File: src/rtl/dmem_arbiter.sv
// -----------------------------------------------------------------------------
// dmem_arbiter
//
// Round-robin arbiter that lets NUM_CORES cores share one single-port data
// memory. Each core holds a level read or write request until it receives a
// one-cycle ack. A core that asserts read and write together is served as a
// write. The transaction sequence is IDLE -> ISSUE -> (CAPTURE) -> DONE.
// Counting the IDLE cycle in which the request is sampled, a write acks in
// its 3rd cycle and a read acks in its 4th. The ack is high during DONE, so a
// request still high in the following IDLE cycle is a new request.
//
// Parameters
//   NUM_CORES  number of cores sharing the memory (2..8)
//   DATA_W     data and address width
//
// Ports
//   clk           clock, rising edge
//   RESET_N       asynchronous active-low reset
//   req_rd        per-core read request (level)
//   req_wr        per-core write request (level)
//   core_addr     per-core address, core i at [i*DATA_W +: DATA_W]
//   core_wdata    per-core write data, packed like core_addr
//   ack           per-core one-cycle completion pulse (registered)
//   stall         per-core hold request: (req_rd | req_wr) & ~ack
//   rdata         registered read data, broadcast to all cores
//   mem_addr      memory address
//   mem_wdata     memory write data
//   mem_we        memory write strobe (registered, one cycle)
//   mem_re        memory read strobe (registered, one cycle)
//   mem_rdata     memory read data, valid one cycle after mem_re
//   conflict_cnt  (DMEM_ARBITER_PERF_EN only) saturating count of cycles in
//                 which some core stalls while a different core holds the
//                 grant
//
// Build option
//   DMEM_ARBITER_PERF_EN  adds the conflict_cnt output and its counter.
//
// States
//   state    | meaning
//   ---------+-----------------------------------------------------------
//   IDLE     | arbitrate; latch winner's index, address, data and op
//   ISSUE    | mem_we or mem_re high for this single cycle
//   CAPTURE  | mem_rdata is valid; register it into rdata
//   DONE     | ack[idx] high; advance rr_ptr past idx
// -----------------------------------------------------------------------------
module dmem_arbiter #(
    parameter int NUM_CORES = 4,
    parameter int DATA_W    = 16
) (
    input  logic                        clk,
    input  logic                        RESET_N,
    input  logic [NUM_CORES-1:0]        req_rd,
    input  logic [NUM_CORES-1:0]        req_wr,
    input  logic [NUM_CORES*DATA_W-1:0] core_addr,
    input  logic [NUM_CORES*DATA_W-1:0] core_wdata,
    output logic [NUM_CORES-1:0]        ack,
    output logic [NUM_CORES-1:0]        stall,
    output logic [DATA_W-1:0]           rdata,
    output logic [DATA_W-1:0]           mem_addr,
    output logic [DATA_W-1:0]           mem_wdata,
    output logic                        mem_we,
    output logic                        mem_re,
    input  logic [DATA_W-1:0]           mem_rdata
`ifdef DMEM_ARBITER_PERF_EN
    ,
    output logic [15:0]                 conflict_cnt
`endif
);

    localparam int IDX_W = (NUM_CORES > 1) ? $clog2(NUM_CORES) : 1;

    typedef enum logic [1:0] {
        S_IDLE    = 2'd0,
        S_ISSUE   = 2'd1,
        S_CAPTURE = 2'd2,
        S_DONE    = 2'd3
    } state_t;

    state_t                state_q,   state_d;
    logic [IDX_W-1:0]      rr_ptr_q,  rr_ptr_d;
    logic [IDX_W-1:0]      idx_q,     idx_d;
    logic [DATA_W-1:0]     addr_q,    addr_d;
    logic [DATA_W-1:0]     wdata_q,   wdata_d;
    logic                  is_wr_q,   is_wr_d;
    logic                  mem_we_q,  mem_we_d;
    logic                  mem_re_q,  mem_re_d;
    logic [NUM_CORES-1:0]  ack_q,     ack_d;
    logic [DATA_W-1:0]     rdata_q,   rdata_d;

    logic [NUM_CORES-1:0]  pending;
    logic                  any_req;
    logic [IDX_W-1:0]      win_idx;
    logic [DATA_W-1:0]     sel_addr;
    logic [DATA_W-1:0]     sel_wdata;
    logic                  sel_wr;

    assign pending = req_rd | req_wr;

    // First requesting core at or after rr_ptr, wrapping modulo NUM_CORES.
    always_comb begin
        int cand;
        cand    = 0;
        any_req = 1'b0;
        win_idx = '0;
        for (int k = 0; k < NUM_CORES; k++) begin
            cand = int'(rr_ptr_q) + k;
            if (cand >= NUM_CORES) begin
                cand = cand - NUM_CORES;
            end
            if (!any_req && pending[cand]) begin
                any_req = 1'b1;
                win_idx = IDX_W'(cand);
            end
        end
    end

    // Mux the winner's address, data and op. A simultaneous read+write
    // request resolves to a write because only req_wr is consulted.
    always_comb begin
        sel_addr  = '0;
        sel_wdata = '0;
        sel_wr    = 1'b0;
        for (int k = 0; k < NUM_CORES; k++) begin
            if (win_idx == IDX_W'(k)) begin
                sel_addr  = core_addr[k*DATA_W +: DATA_W];
                sel_wdata = core_wdata[k*DATA_W +: DATA_W];
                sel_wr    = req_wr[k];
            end
        end
    end

    // Strobes and ack are computed one state ahead so that the registered
    // versions line up with the state they belong to.
    always_comb begin
        state_d  = state_q;
        rr_ptr_d = rr_ptr_q;
        idx_d    = idx_q;
        addr_d   = addr_q;
        wdata_d  = wdata_q;
        is_wr_d  = is_wr_q;
        mem_we_d = 1'b0;
        mem_re_d = 1'b0;
        ack_d    = '0;
        rdata_d  = rdata_q;

        unique case (state_q)
            S_IDLE: begin
                if (any_req) begin
                    idx_d    = win_idx;
                    addr_d   = sel_addr;
                    wdata_d  = sel_wdata;
                    is_wr_d  = sel_wr;
                    mem_we_d = sel_wr;
                    mem_re_d = ~sel_wr;
                    state_d  = S_ISSUE;
                end
            end
            S_ISSUE: begin
                if (is_wr_q) begin
                    ack_d[idx_q] = 1'b1;
                    state_d      = S_DONE;
                end else begin
                    state_d      = S_CAPTURE;
                end
            end
            S_CAPTURE: begin
                rdata_d      = mem_rdata;
                ack_d[idx_q] = 1'b1;
                state_d      = S_DONE;
            end
            S_DONE: begin
                if (idx_q == IDX_W'(NUM_CORES - 1)) begin
                    rr_ptr_d = '0;
                end else begin
                    rr_ptr_d = idx_q + IDX_W'(1);
                end
                state_d = S_IDLE;
            end
            default: begin
                state_d = S_IDLE;
            end
        endcase
    end

    always_ff @(posedge clk or negedge RESET_N) begin
        if (!RESET_N) begin
            state_q  <= S_IDLE;
            rr_ptr_q <= '0;
            idx_q    <= '0;
            addr_q   <= '0;
            wdata_q  <= '0;
            is_wr_q  <= 1'b0;
            mem_we_q <= 1'b0;
            mem_re_q <= 1'b0;
            ack_q    <= '0;
            rdata_q  <= '0;
        end else begin
            state_q  <= state_d;
            rr_ptr_q <= rr_ptr_d;
            idx_q    <= idx_d;
            addr_q   <= addr_d;
            wdata_q  <= wdata_d;
            is_wr_q  <= is_wr_d;
            mem_we_q <= mem_we_d;
            mem_re_q <= mem_re_d;
            ack_q    <= ack_d;
            rdata_q  <= rdata_d;
        end
    end

    assign ack       = ack_q;
    assign stall     = pending & ~ack_q;
    assign rdata     = rdata_q;
    assign mem_addr  = addr_q;
    assign mem_wdata = wdata_q;
    assign mem_we    = mem_we_q;
    assign mem_re    = mem_re_q;

`ifdef DMEM_ARBITER_PERF_EN
    // The grant belongs to the arbitration winner during a sampling IDLE
    // cycle and to the latched index for the rest of the transaction.
    logic [15:0]          conflict_cnt_q, conflict_cnt_d;
    logic                 grant_vld;
    logic [IDX_W-1:0]     grant_idx;
    logic [NUM_CORES-1:0] other_stall;
    logic                 conflict;

    always_comb begin
        grant_vld   = (state_q != S_IDLE) || any_req;
        grant_idx   = (state_q == S_IDLE) ? win_idx : idx_q;
        other_stall = stall;
        for (int k = 0; k < NUM_CORES; k++) begin
            if (grant_idx == IDX_W'(k)) begin
                other_stall[k] = 1'b0;
            end
        end
        conflict       = grant_vld && (|other_stall);
        conflict_cnt_d = conflict_cnt_q;
        if (conflict && (conflict_cnt_q != 16'hFFFF)) begin
            conflict_cnt_d = conflict_cnt_q + 16'd1;
        end
    end

    always_ff @(posedge clk or negedge RESET_N) begin
        if (!RESET_N) begin
            conflict_cnt_q <= '0;
        end else begin
            conflict_cnt_q <= conflict_cnt_d;
        end
    end

    assign conflict_cnt = conflict_cnt_q;
`endif

endmodule
File: config.mk
export PLATFORM = asap7
export DESIGN_NAME = dmem_arbiter
export DESIGN_NICKNAME = d
export VERILOG_FILES = /design/src/rtl/dmem_arbiter.sv
export SDC_FILE = /design/constraint.sdc
export NUM_CORES = 1
export LEC_CHECK = 0
export CAP_MARGIN = 10
export CORE_ASPECT_RATIO = 1.4
export CORE_MARGIN = 1.2
export CORE_UTILIZATION = 57
export CORNER = TC
export DETAILED_ROUTE_END_ITERATION = 12
export DONT_BUFFER_PORTS = 1
export GPL_ROUTABILITY_DRIVEN = 0
export PLACE_DENSITY = 0.78
export SYNTH_ARGS = -nofsm -noshare
export SYNTH_HDL_FRONTEND = slang
export SYNTH_SLANG_ARGS = --single-unit
File: constraint.sdc
# times in ps, capacitances in fF
create_clock -name clk -period 300 [get_ports clk]
set_input_delay 45 -clock clk [delete_from_list [all_inputs] [get_ports clk]]
set_output_delay 45 -clock clk [all_outputs]
set_load 2 [all_outputs]
==> flow_summary_export.csv, run 1 <==
group,metric,value,unit
run_status,violations,"setup timing",
place,hpwl,1160,µm
timing,worst_pin_slew,113,ps
worst_setup_path,crit_path_max_fanout,21,
global_route,track_usage,11.3,%
timing,period_minus_slack,306,ps
pwr,power_density,26600,nW/µm²
worst_setup_path,critPathKind,"reg -> reg",
floorplan,rows,43,
floorplan,dieWidth,10.8,µm
floorplan,die_h,14.2,µm
clocking,cts_max_level,3,
finish,final_area,64.2,µm²
yosys,post_synth_num_cell_types,31,
timing,fmax,3.27,GHz
global_route,grt_pass1_wl,2140,µm
floorplan,core_area,96.5,µm²
timing,hold_viol,0,
run_status,outcome,"finished with violations",
yosys,synth_top_area_share,41.1,%
drt,wirelength,1480,µm
yosys,seq_area_frac_synth,41.1,%
yosys,syn_area,56.3,µm²
place,port_buffers,0,
worst_setup_path,startpoint_type,"flip-flop",
timing,skew,4.10,ps
timing,setup_viol,24,
floorplan,dieArea,153,µm²
yosys,synthTopCellsByArea,"DFFASRHQNx1, AO222x2, AO21x1, OA21x2, AND4x1",
clocking,clk_transition_reported_paths,22,ps
global_route,grt_pass1_vias,4160,
drt,first_pass_iters,4,
worst_setup_path,worstSetupEndpointType,"flip-flop",
drt,drc,0,
timing,rsz0062_at_grt,"yes",
floorplan,initial_core_util,58.3,%
pwr,p_leak,0.0406,µW
min_path,worstHoldPathType,"in -> reg",
timing,finalCritPeriodShare,102,%
timing,max_slew_margin,64.8,%
clocking,cts_tree,"done",
finish,areaGrowthSynthToFinish,14.0,%
yosys,avgSynthCellArea,0.138,µm²
place,place_area,60.7,µm²
yosys,yosys.area.top_type,"DFFASRHQNx1",
timing,whs,3.87,ps
worst_setup_path,r2r_slack,-6,ps
timing,slew_violations,0,
timing,setup_ws,-5.56,ps
worst_setup_path,worstPathArrival,350,ps
clocking,cts.path.max_buffers,2,
global_route,grt_overflow,0,
drt,vias,4435,
clocking,cts_num_sinks,61,
drt,drtAntennaViolNets,0,
yosys,yosysWarningCount,1,
clocking,clkLatencyLatePin,62,ps
drt,vias_per_cell,7.67,
finish,layout-drive-gt1-share,30.1,%
finish,nFillCells,501,
finish,num_antenna_cells,0,
floorplan,ios,212,
yosys,ys_seq_elements,61,
job,cap_violations,0,
worst_setup_path,crit_required,344,ps
drt,drt-wirelength-per-cell,2.56,µm
global_route,grt_max_degree,62,
clocking,cts_buffers,9,
drt,drt_iter0_markers,104,
yosys,syn_inst,408,
pwr,irDropWorstVdd,8.74,mV
clocking,clock-root-buffer,"BUFx4",
finish,nets,641,
## area by class of cell
type | count | area, µm² | share of cell area [%]
Timing Repair Buffer | 43 | 4.05 | 6.31
Tie cell | 61 | 2.67 | 4.15
Tap cell | 86 | 2.51 | 3.90
Clock buffer | 14 | 1.65 | 2.57
Clock inverter | 2 | 0.160 | 0.250
Sequential cell | 61 | 23.1 | 36.0
Multi-Input combinational cell | 253 | 27.5 | 42.9
Inverter | 58 | 2.54 | 3.95
## layer usage
metal  vias to the layer above  routed length [µm]  track usage, %
M7                           -                   0               0
M6                           0                   0               0
M5                           0                 165            7.27
M4                         150                 232            5.66
M3                         408                 680            22.3
M2                        2319                 400            20.8
M1                        1558                   -               -
## cell families (layout without fill, tap and decap cells)
| kind of cell | count (synthesis) | after routing | synth area share [%] |
|---|---|---|---|
| and+or+nand+nor | 118 | 118 | 20.5 |
| AOI/OAI and AO/OA | 132 | 132 | 27.4 |
| buffers and inverters | 93 | 117 | 10.1 |
| DFF | 61 | 61 | 41.1 |
| other | 1 | 61 | 0.0777 |
| xor gates and xnor gates | 3 | 3 | 0.880 |
## power by group
| part | total, µW | switching, µW | internal (µW) | leakage, µW |
|---|---|---|---|---|
| Sequential | 506 | 81.3 | 424 | 0.0108 |
| Combinational | 1020 | 518 | 499 | 0.0275 |
| Clock | 188 | 86.2 | 102 | 0.00224 |
## path summary, 6_finish.rpt
kind	to	startpoint	cells past startpoint
min in group asynchronous	rdata[10]$_DFFE_PN0P_	RESET_N	3
worst max-delay path	mem_we$_DFF_PN0_	rr_ptr_q[0]$_DFFE_PN0P_	7
worst min register to register	mem_addr[3]$_DFFE_PN0P_	mem_addr[3]$_DFFE_PN0P_	2
worst min-delay path	rdata[12]$_DFFE_PN0P_	mem_rdata[12]	2
max in group asynchronous	idx_q[0]$_DFFE_PN0P_	RESET_N	3
worst max register to register	mem_we$_DFF_PN0_	rr_ptr_q[0]$_DFFE_PN0P_	7
## metrics by stage
stage               TNS (ps)  instances  power [µW]  util, %  setup WS, ps
detailed placement      -130        542        1510     62.8         -8.46
finish                 -36.1        578        1710     66.5         -5.56
global route            -225        578        1770     66.5         -12.8
global placement       -4.20        542        1500     62.8         -4.20
floorplan                  0        468        1410        -          8.45
CTS                    -11.4        577        1710     66.4         -4.92
## sequential cells by signal, summed over array words and instances (netlist names)
name       count
mem_wdata     16
rr_ptr_q       2
rdata         16
mem_addr      16
mem_re         1
is_wr_q        1
idx_q          2
mem_we         1
state_q        2
ack            4
## synth_stat cells (all sizes together)
| master | number |
|---|---|
| XOR2 | 2 |
| OR5 | 1 |
| NAND3 | 2 |
| AOI21 | 4 |
| AND3 | 20 |
| OAI21 | 3 |
| NOR3 | 2 |
| OA21 | 38 |
| BUF | 35 |
| DFFASRHQN | 61 |
| AO221 | 1 |
| AO21 | 52 |
| XNOR2 | 1 |
| OR4 | 1 |
| AOI211 | 1 |
| AO211 | 1 |
| INV | 58 |
| AO222 | 32 |
| AND4 | 34 |
| NAND2 | 37 |
| TIEHI | 1 |
| OR2 | 4 |
| OR3 | 3 |
| NOR2 | 7 |
| AND2 | 7 |
## critical path, stage by stage (launching register included)
cell	delay, ps
DFFASRHQNx1	81
INVx1	29
AO211x2	39
BUFx6f	30
AND4x1	36
AOI211x1	15
AOI21x1	24
AND3x2	31
## repair_timing
action	CTS	global route
endpoints found under the setup margin	33	34
pin swaps	2	0
setup buffers	1	0
hold buffers	18	1
endpoints found under the hold margin	77	2
## cell usage in the layout, fill, tap and decap left out, types with 2 or more instances in the layout
master | Yosys | layout
AND3x1 | 19 | 19
XOR2x2 | 2 | 2
AO222x2 | 32 | 32
AND2x6 | 0 | 2
NAND3x2 | 2 | 2
AND2x2 | 5 | 5
BUFx4 | 0 | 9
AOI21x1 | 4 | 4
NOR2x1 | 7 | 7
TIEHIx1 | 1 | 61
BUFx10 | 0 | 2
BUFx3 | 7 | 16
BUFx8 | 0 | 2
OA21x2 | 38 | 38
OR2x2 | 4 | 4
AND4x1 | 34 | 34
INVx1 | 58 | 58
NOR3x1 | 2 | 2
BUFx6f | 4 | 8
OR3x1 | 3 | 2
BUFx2 | 19 | 20
AO21x1 | 51 | 51
DFFASRHQNx1 | 61 | 61
OAI21x1 | 3 | 3
NAND2x1 | 37 | 37
No activity file was read; power rests on OpenSTA's default activity.
==> run 2, diff against run 1 <==
Settings changed: CTS_BUF_LIST from default to BUFx4_ASAP7_75t_R BUFx8_ASAP7_75t_R BUFx16f_ASAP7_75t_R.
==> run 2 against run 1 <==
  * The run ends with hold timing, setup timing unresolved
  * Flip-flop and latch count is the same
  * Register-to-register slack is essentially flat
  * Global-route usage is essentially flat
  * Worst hold slack lost 4.8 ps
  * Die area is the same
  * Via count grew 0.92%
  * Critical path depth is the same
  * Clock power shrank 11%
  * Total power shrank 1.2%
  * Cell count is the same
  * Setup slack gained 0.34 ps
  * First-iteration DRC count grew 44%
  * Largest cell class unchanged
==> flow_summary_export.csv, run 2 (same netlist as run 1, synthesis figures left out) <==
group,metric,value,unit
run_status,outcome,"finished with violations",
run_status,violations,"hold timing, setup timing",
finish,fin_util,66.3,%
timing,slew_violations,0,
clocking,cts.path.max_buffers,2,
floorplan,initial_core_util,58.3,%
clocking,cts_buffers,9,
clocking,cts_tree,"done",
worst_setup_path,startpoint_type,"flip-flop",
worst_setup_path,worstPathArrival,361,ps
job,cap_violations,0,
clocking,cts_max_level,3,
global_route,grt_max_degree,62,
drt,drt-wirelength-per-cell,2.57,µm
min_path,worstHoldPathType,"in -> async",
timing,setup_viol,27,
clocking,clock-root-buffer,"BUFx4",
global_route,track_usage,11.3,%
worst_setup_path,r2r_cells,7,
floorplan,ios,212,
timing,whs,-0.934,ps
timing,finalCritPeriodShare,102,%
clocking,clkLatencyLatePin,62,ps
timing,hold_viol,1,
drt,wirelength,1480,µm
timing,period_minus_slack,305,ps
floorplan,die_h,14.2,µm
drt,drtAntennaViolNets,0,
finish,nFillCells,494,
pwr,irDropWorstVdd,8.65,mV
worst_setup_path,worstSetupEndpointType,"flip-flop",
drt,vias,4476,
place,placedCellCount,542,
pwr,power_density,26400,nW/µm²
finish,final_area,64.0,µm²
floorplan,dieArea,153,µm²
finish,layout_common_cells,"DFFASRHQNx1, TIEHIx1, INVx1, AO21x1, OA21x2",
timing,setup_ws,-5.21,ps
drt,vias_per_cell,7.74,
place,place_area,60.7,µm²
finish,layout-drive-gt1-share,30.1,%
finish,num_antenna_cells,0,
clocking,cts_num_sinks,61,
timing,fmax,3.28,GHz
floorplan,core_area,96.5,µm²
floorplan,rows,43,
finish,multi_input_area,27.5,µm²
timing,skew,4.34,ps
place,hpwl,1160,µm
worst_setup_path,reg2reg_from,"rr_ptr_q[0]$_DFFE_PN0P_",
worst_setup_path,critPathKind,"reg -> reg",
finish,areaGrowthSynthToFinish,13.6,%
floorplan,dieWidth,10.8,µm
place,port_buffers,0,
drt,first_pass_iters,4,
worst_setup_path,r2r_slack,-5,ps
global_route,grt_overflow,0,
timing,max_slew_margin,68.0,%
worst_setup_path,crit_path_max_fanout,22,
place,dp_slack,-8.46,ps
finish,register_area,23.1,µm²
finish,final_cells,578,
worst_setup_path,crit_required,356,ps
finish,nets,641,
clocking,clk_transition_reported_paths,22,ps
global_route,grt_pass1_wl,2130,µm
drt,drc,0,
worst_setup_path,r2r_end,"mem_wdata[12]$_DFFE_PN0P_",
drt,drt_iter0_markers,150,
global_route,grt_pass1_vias,4161,
pwr,p_leak,0.0402,µW
timing,rsz0062_at_grt,"yes",
timing,worst_pin_slew,102,ps
==> run 2: cell count changes in the layout (fill, tap and decap cells not counted) <==
cell | previous run | this run
BUFx4 | 9 | 11
BUFx2 | 20 | 18
INVx2 | 0 | 2
BUFx10 | 2 | 0
==> run 2: layer usage <==
layer / GRT usage [%] / vias up / wire, µm
M6: 0 / 0 / 0
M4: 6.12 / 143 / 239
M5: 6.99 / 0 / 165
M1: - / 1559 / -
M2: 20.9 / 2335 / 404
M7: 0 / - / 0
M3: 22.0 / 439 / 674
==> run 2: worst max path at each step <==
stage / from / to / slack, ps / cells after the start
2_1_floorplan: rr_ptr_q[0]$_DFFE_PN0P_ / mem_we$_DFF_PN0_ / 8 / 8
3_3_place_gp: rr_ptr_q[0]$_DFFE_PN0P_ / mem_we$_DFF_PN0_ / -4 / 7
3_5_place_dp: rr_ptr_q[1]$_DFFE_PN0P_ / mem_addr[0]$_DFFE_PN0P_ / -8 / 7
4_1_cts: rr_ptr_q[0]$_DFFE_PN0P_ / mem_we$_DFF_PN0_ / -5 / 7
5_1_grt: rr_ptr_q[0]$_DFFE_PN0P_ / mem_we$_DFF_PN0_ / -13 / 7
6_report: rr_ptr_q[0]$_DFFE_PN0P_ / mem_wdata[12]$_DFFE_PN0P_ / -5 / 7
==> run 2: layout make-up <==
type | count | share of cell area (%)
Multi-Input combinational cell | 253 | 43.0
Inverter | 58 | 3.96
Clock inverter | 4 | 0.433
Sequential cell | 61 | 36.1
Clock buffer | 12 | 2.03
Timing Repair Buffer | 43 | 6.33
Tap cell | 86 | 3.92
Tie cell | 61 | 4.17
==> run 2: repair_timing <==
item	4_1_cts	5_1_grt
endpoints found under the setup margin	33	34
hold buffers	18	1
endpoints found under the hold margin	77	1
pin swaps	2	0
setup buffers	1	0
==> run 2: critical path, cell delays in order, from the launching register on <==
cell and delay (ps):
DFFASRHQNx1 81, BUFx6f 31, OA21x2 17, OA21x2 26, AO21x2 33, AND2x6 36
AO222x2 48, OA21x2 25
==> run 2: where the power goes <==
group / total, µW / internal [µW] / switching [µW]
Clock: 168 / 80.9 / 87.1
Sequential: 506 / 424 / 81.7
Combinational: 1020 / 499 / 518
==> run 2: through the flow <==
stage	power (µW)	setup TNS (ps)
5_1_grt	1750	-228
4_1_cts	1690	-12.4
2_1_floorplan	1410	0
3_5_place_dp	1510	-130
6_report	1690	-62.8
3_3_place_gp	1500	-4.20
==> run 3, diff against run 2 <==
--- a/config.mk
+++ b/config.mk
@@ -9,5 +9,5 @@
 export CORE_ASPECT_RATIO = 1.4
 export CORE_MARGIN = 1.2
-export CORE_UTILIZATION = 57
+export CORE_UTILIZATION = 60
 export CORNER = TC
 export CTS_BUF_LIST = BUFx4_ASAP7_75t_R BUFx8_ASAP7_75t_R BUFx16f_ASAP7_75t_R
==> constraint.sdc (replaced) <==
# times in ps, capacitances in fF
create_clock -name clk -period 385 [get_ports clk]
set_input_delay 57.75 -clock clk [delete_from_list [all_inputs] [get_ports clk]]
set_output_delay 57.75 -clock clk [all_outputs]
set_load 1 [all_outputs]
==> run 3 against run 2 <==
  * Largest power group unchanged
  * Clock power decreased by 24%
  * Via count is 5.9% lower
  * Flip-flop and latch count is the same
  * Die area decreased by 4.0%
  * First-iteration DRC count decreased by 31%
  * Core utilization grew 1.6 points
  * The run now ends clean
  * Maximum frequency shrank 13%
==> flow_summary_export.csv, run 3 (same netlist as run 1, synthesis figures left out) <==
group,metric,value,unit
drt,drtAntennaViolNets,0,
clocking,clock-root-buffer,"BUFx4",
global_route,grtUsagem4,6.10,%
pwr,switching_power,484,µW
timing,skew,3.88,ps
run_status,outcome,"finished clean",
worst_setup_path,r2r_slack,35,ps
drt,wirelength,1450,µm
place,place_area,59.1,µm²
pwr,swShare,39.3,%
pwr,p_comb_share,57.0,%
finish,layout_common_cells,"DFFASRHQNx1, TIEHIx1, INVx1, AO21x1, OA21x2",
clocking,cts_num_sinks,61,
pwr,irDropWorstVdd,5.17,mV
finish,areaGrowthSynthToFinish,8.02,%
global_route,use_m3,20.9,%
timing,period_minus_slack,350,ps
pwr,internal-power,747,µW
timing,setup_ws,35.3,ps
timing,setup_viol,0,
floorplan,rows,41,
global_route,grt_overflow,0,
finish,nFillCells,495,
floorplan,initial_core_util,62.8,%
timing,whs,1.46,ps
clocking,cts_buffers,9,
timing,worst_pin_slew,126,ps
global_route,grt_max_degree,62,
worst_setup_path,worstSetupEndpointType,"flip-flop",
floorplan,core_area,89.7,µm²
clocking,clk_transition_reported_paths,19,ps
job,cap_violations,0,
timing,finalCritPeriodShare,90.8,%
drt,wl_m4,226,µm
floorplan,dieWidth,10.6,µm
global_route,grt_pass1_vias,4075,
finish,final_area,60.8,µm²
drt,drt-wirelength-per-cell,2.68,µm
drt,vias,4212,
pwr,p_leak,0.0363,µW
timing,final.setup.tns,0,ps
place,hpwl,1130,µm
finish,num_antenna_cells,0,
worst_setup_path,crit_required,427,ps
timing,slew_violations,0,
global_route,grt_pass1_wl,2160,µm
clocking,cts_max_level,3,
floorplan,ios,212,
drt,route.m3.wl,611,µm
timing,rsz0062_at_grt,"no",
finish,nets,609,
pwr,power_density,20200,nW/µm²
drt,first_pass_iters,4,
place,dp_slack,39.7,ps
place,port_buffers,0,
clocking,clkLatencyLatePin,61,ps
worst_setup_path,r2r_end,"mem_addr[12]$_DFFE_PN0P_",
floorplan,die_h,13.9,µm
timing,fmax,2.86,GHz
min_path,worstHoldPathType,"in -> async",
drt,vias_per_cell,7.79,
worst_setup_path,r2r_cells,7,
worst_setup_path,reg2reg_from,"rr_ptr_q[1]$_DFFE_PN0P_",
timing,hold_viol,0,
worst_setup_path,worstPathArrival,391,ps
global_route,busiest_layer,"M2",
global_route,gr-usage-m2,22.5,%
floorplan,dieArea,147,µm²
finish,layout-drive-gt1-share,24.8,%
drt,drc,0,
worst_setup_path,critPathKind,"reg -> reg",
timing,max_slew_margin,60.7,%
drt,wl_m2,415,µm
pwr,seqPwrFrac,32.6,%
pwr,clkPwrFrac,10.3,%
pwr,p_total,1230,µW
global_route,track_usage,11.7,%
worst_setup_path,crit_path_max_fanout,21,
clocking,cts_tree,"done",
worst_setup_path,startpoint_type,"flip-flop",
drt,drt_iter0_markers,103,
clocking,cts.path.max_buffers,2,
run 3: changes by cell type in the layout (fill, tap and decap cells not counted), sizes merged:
cell / previous run / this run
INV: 62 / 60
BUF: 55 / 24
run 3: critical path, stage by stage (launching register included):
cell         delay [ps]
DFFASRHQNx1          92
NOR3x1               26
AO211x2              41
NAND3x2              55
BUFx6f               39
AO21x1               26
AO222x2              26
OA21x2               21
run 3: power groups by stage:
stage | Sequential, µW | Combinational [µW] | Clock (µW)
after global placement | 405 | 690 | 0
final | 402 | 702 | 127
after detailed placement | 407 | 697 | 0
after CTS | 402 | 703 | 129
after floorplan | 390 | 676 | 0
after global routing | 408 | 736 | 135
run 3: repair_timing:
action	CTS	global route
setup buffers	0	0
hold endpoints to repair	61	1
hold buffers	1	1
run 3: worst max path at each step:
stage / depth (start not counted) / startpoint / slack [ps] / to
final: 7 / rr_ptr_q[1]$_DFFE_PN0P_ / 35 / mem_addr[12]$_DFFE_PN0P_
after global routing: 7 / rr_ptr_q[1]$_DFFE_PN0P_ / 24 / mem_addr[12]$_DFFE_PN0P_
after CTS: 7 / rr_ptr_q[1]$_DFFE_PN0P_ / 37 / mem_addr[15]$_DFFE_PN0P_
after detailed placement: 7 / rr_ptr_q[1]$_DFFE_PN0P_ / 40 / mem_wdata[1]$_DFFE_PN0P_
after global placement: 7 / rr_ptr_q[1]$_DFFE_PN0P_ / 44 / mem_wdata[5]$_DFFE_PN0P_
after floorplan: 8 / rr_ptr_q[0]$_DFFE_PN0P_ / 93 / mem_we$_DFF_PN0_
run 3: stage by stage:
| stage | instances | utilization, % |
|---|---|---|
| detailed placement | 524 | 65.9 |
| floorplan | 468 | - |
| finish | 541 | 67.9 |
| CTS | 540 | 67.8 |
| global placement | 524 | 65.9 |
| global route | 541 | 67.9 |
run 3: area by class of cell:
type,instances,area (µm²),area share (%)
flip-flops and latches,61,23.1,38.0
repair buffers,11,1.15,1.89
inverters,58,2.54,4.17
multi-input cells,253,27.5,45.1
clock buffers,13,1.40,2.30
well taps,82,2.39,3.93
clock inverters,2,0.117,0.192
tie cells,61,2.67,4.39
run 3: routing by layer:
layer	up-vias	share of wire, %
M1	1494	-
M2	2169	29
M3	402	42
M4	137	16
M5	6	13
M6	4	0
M7	-	0
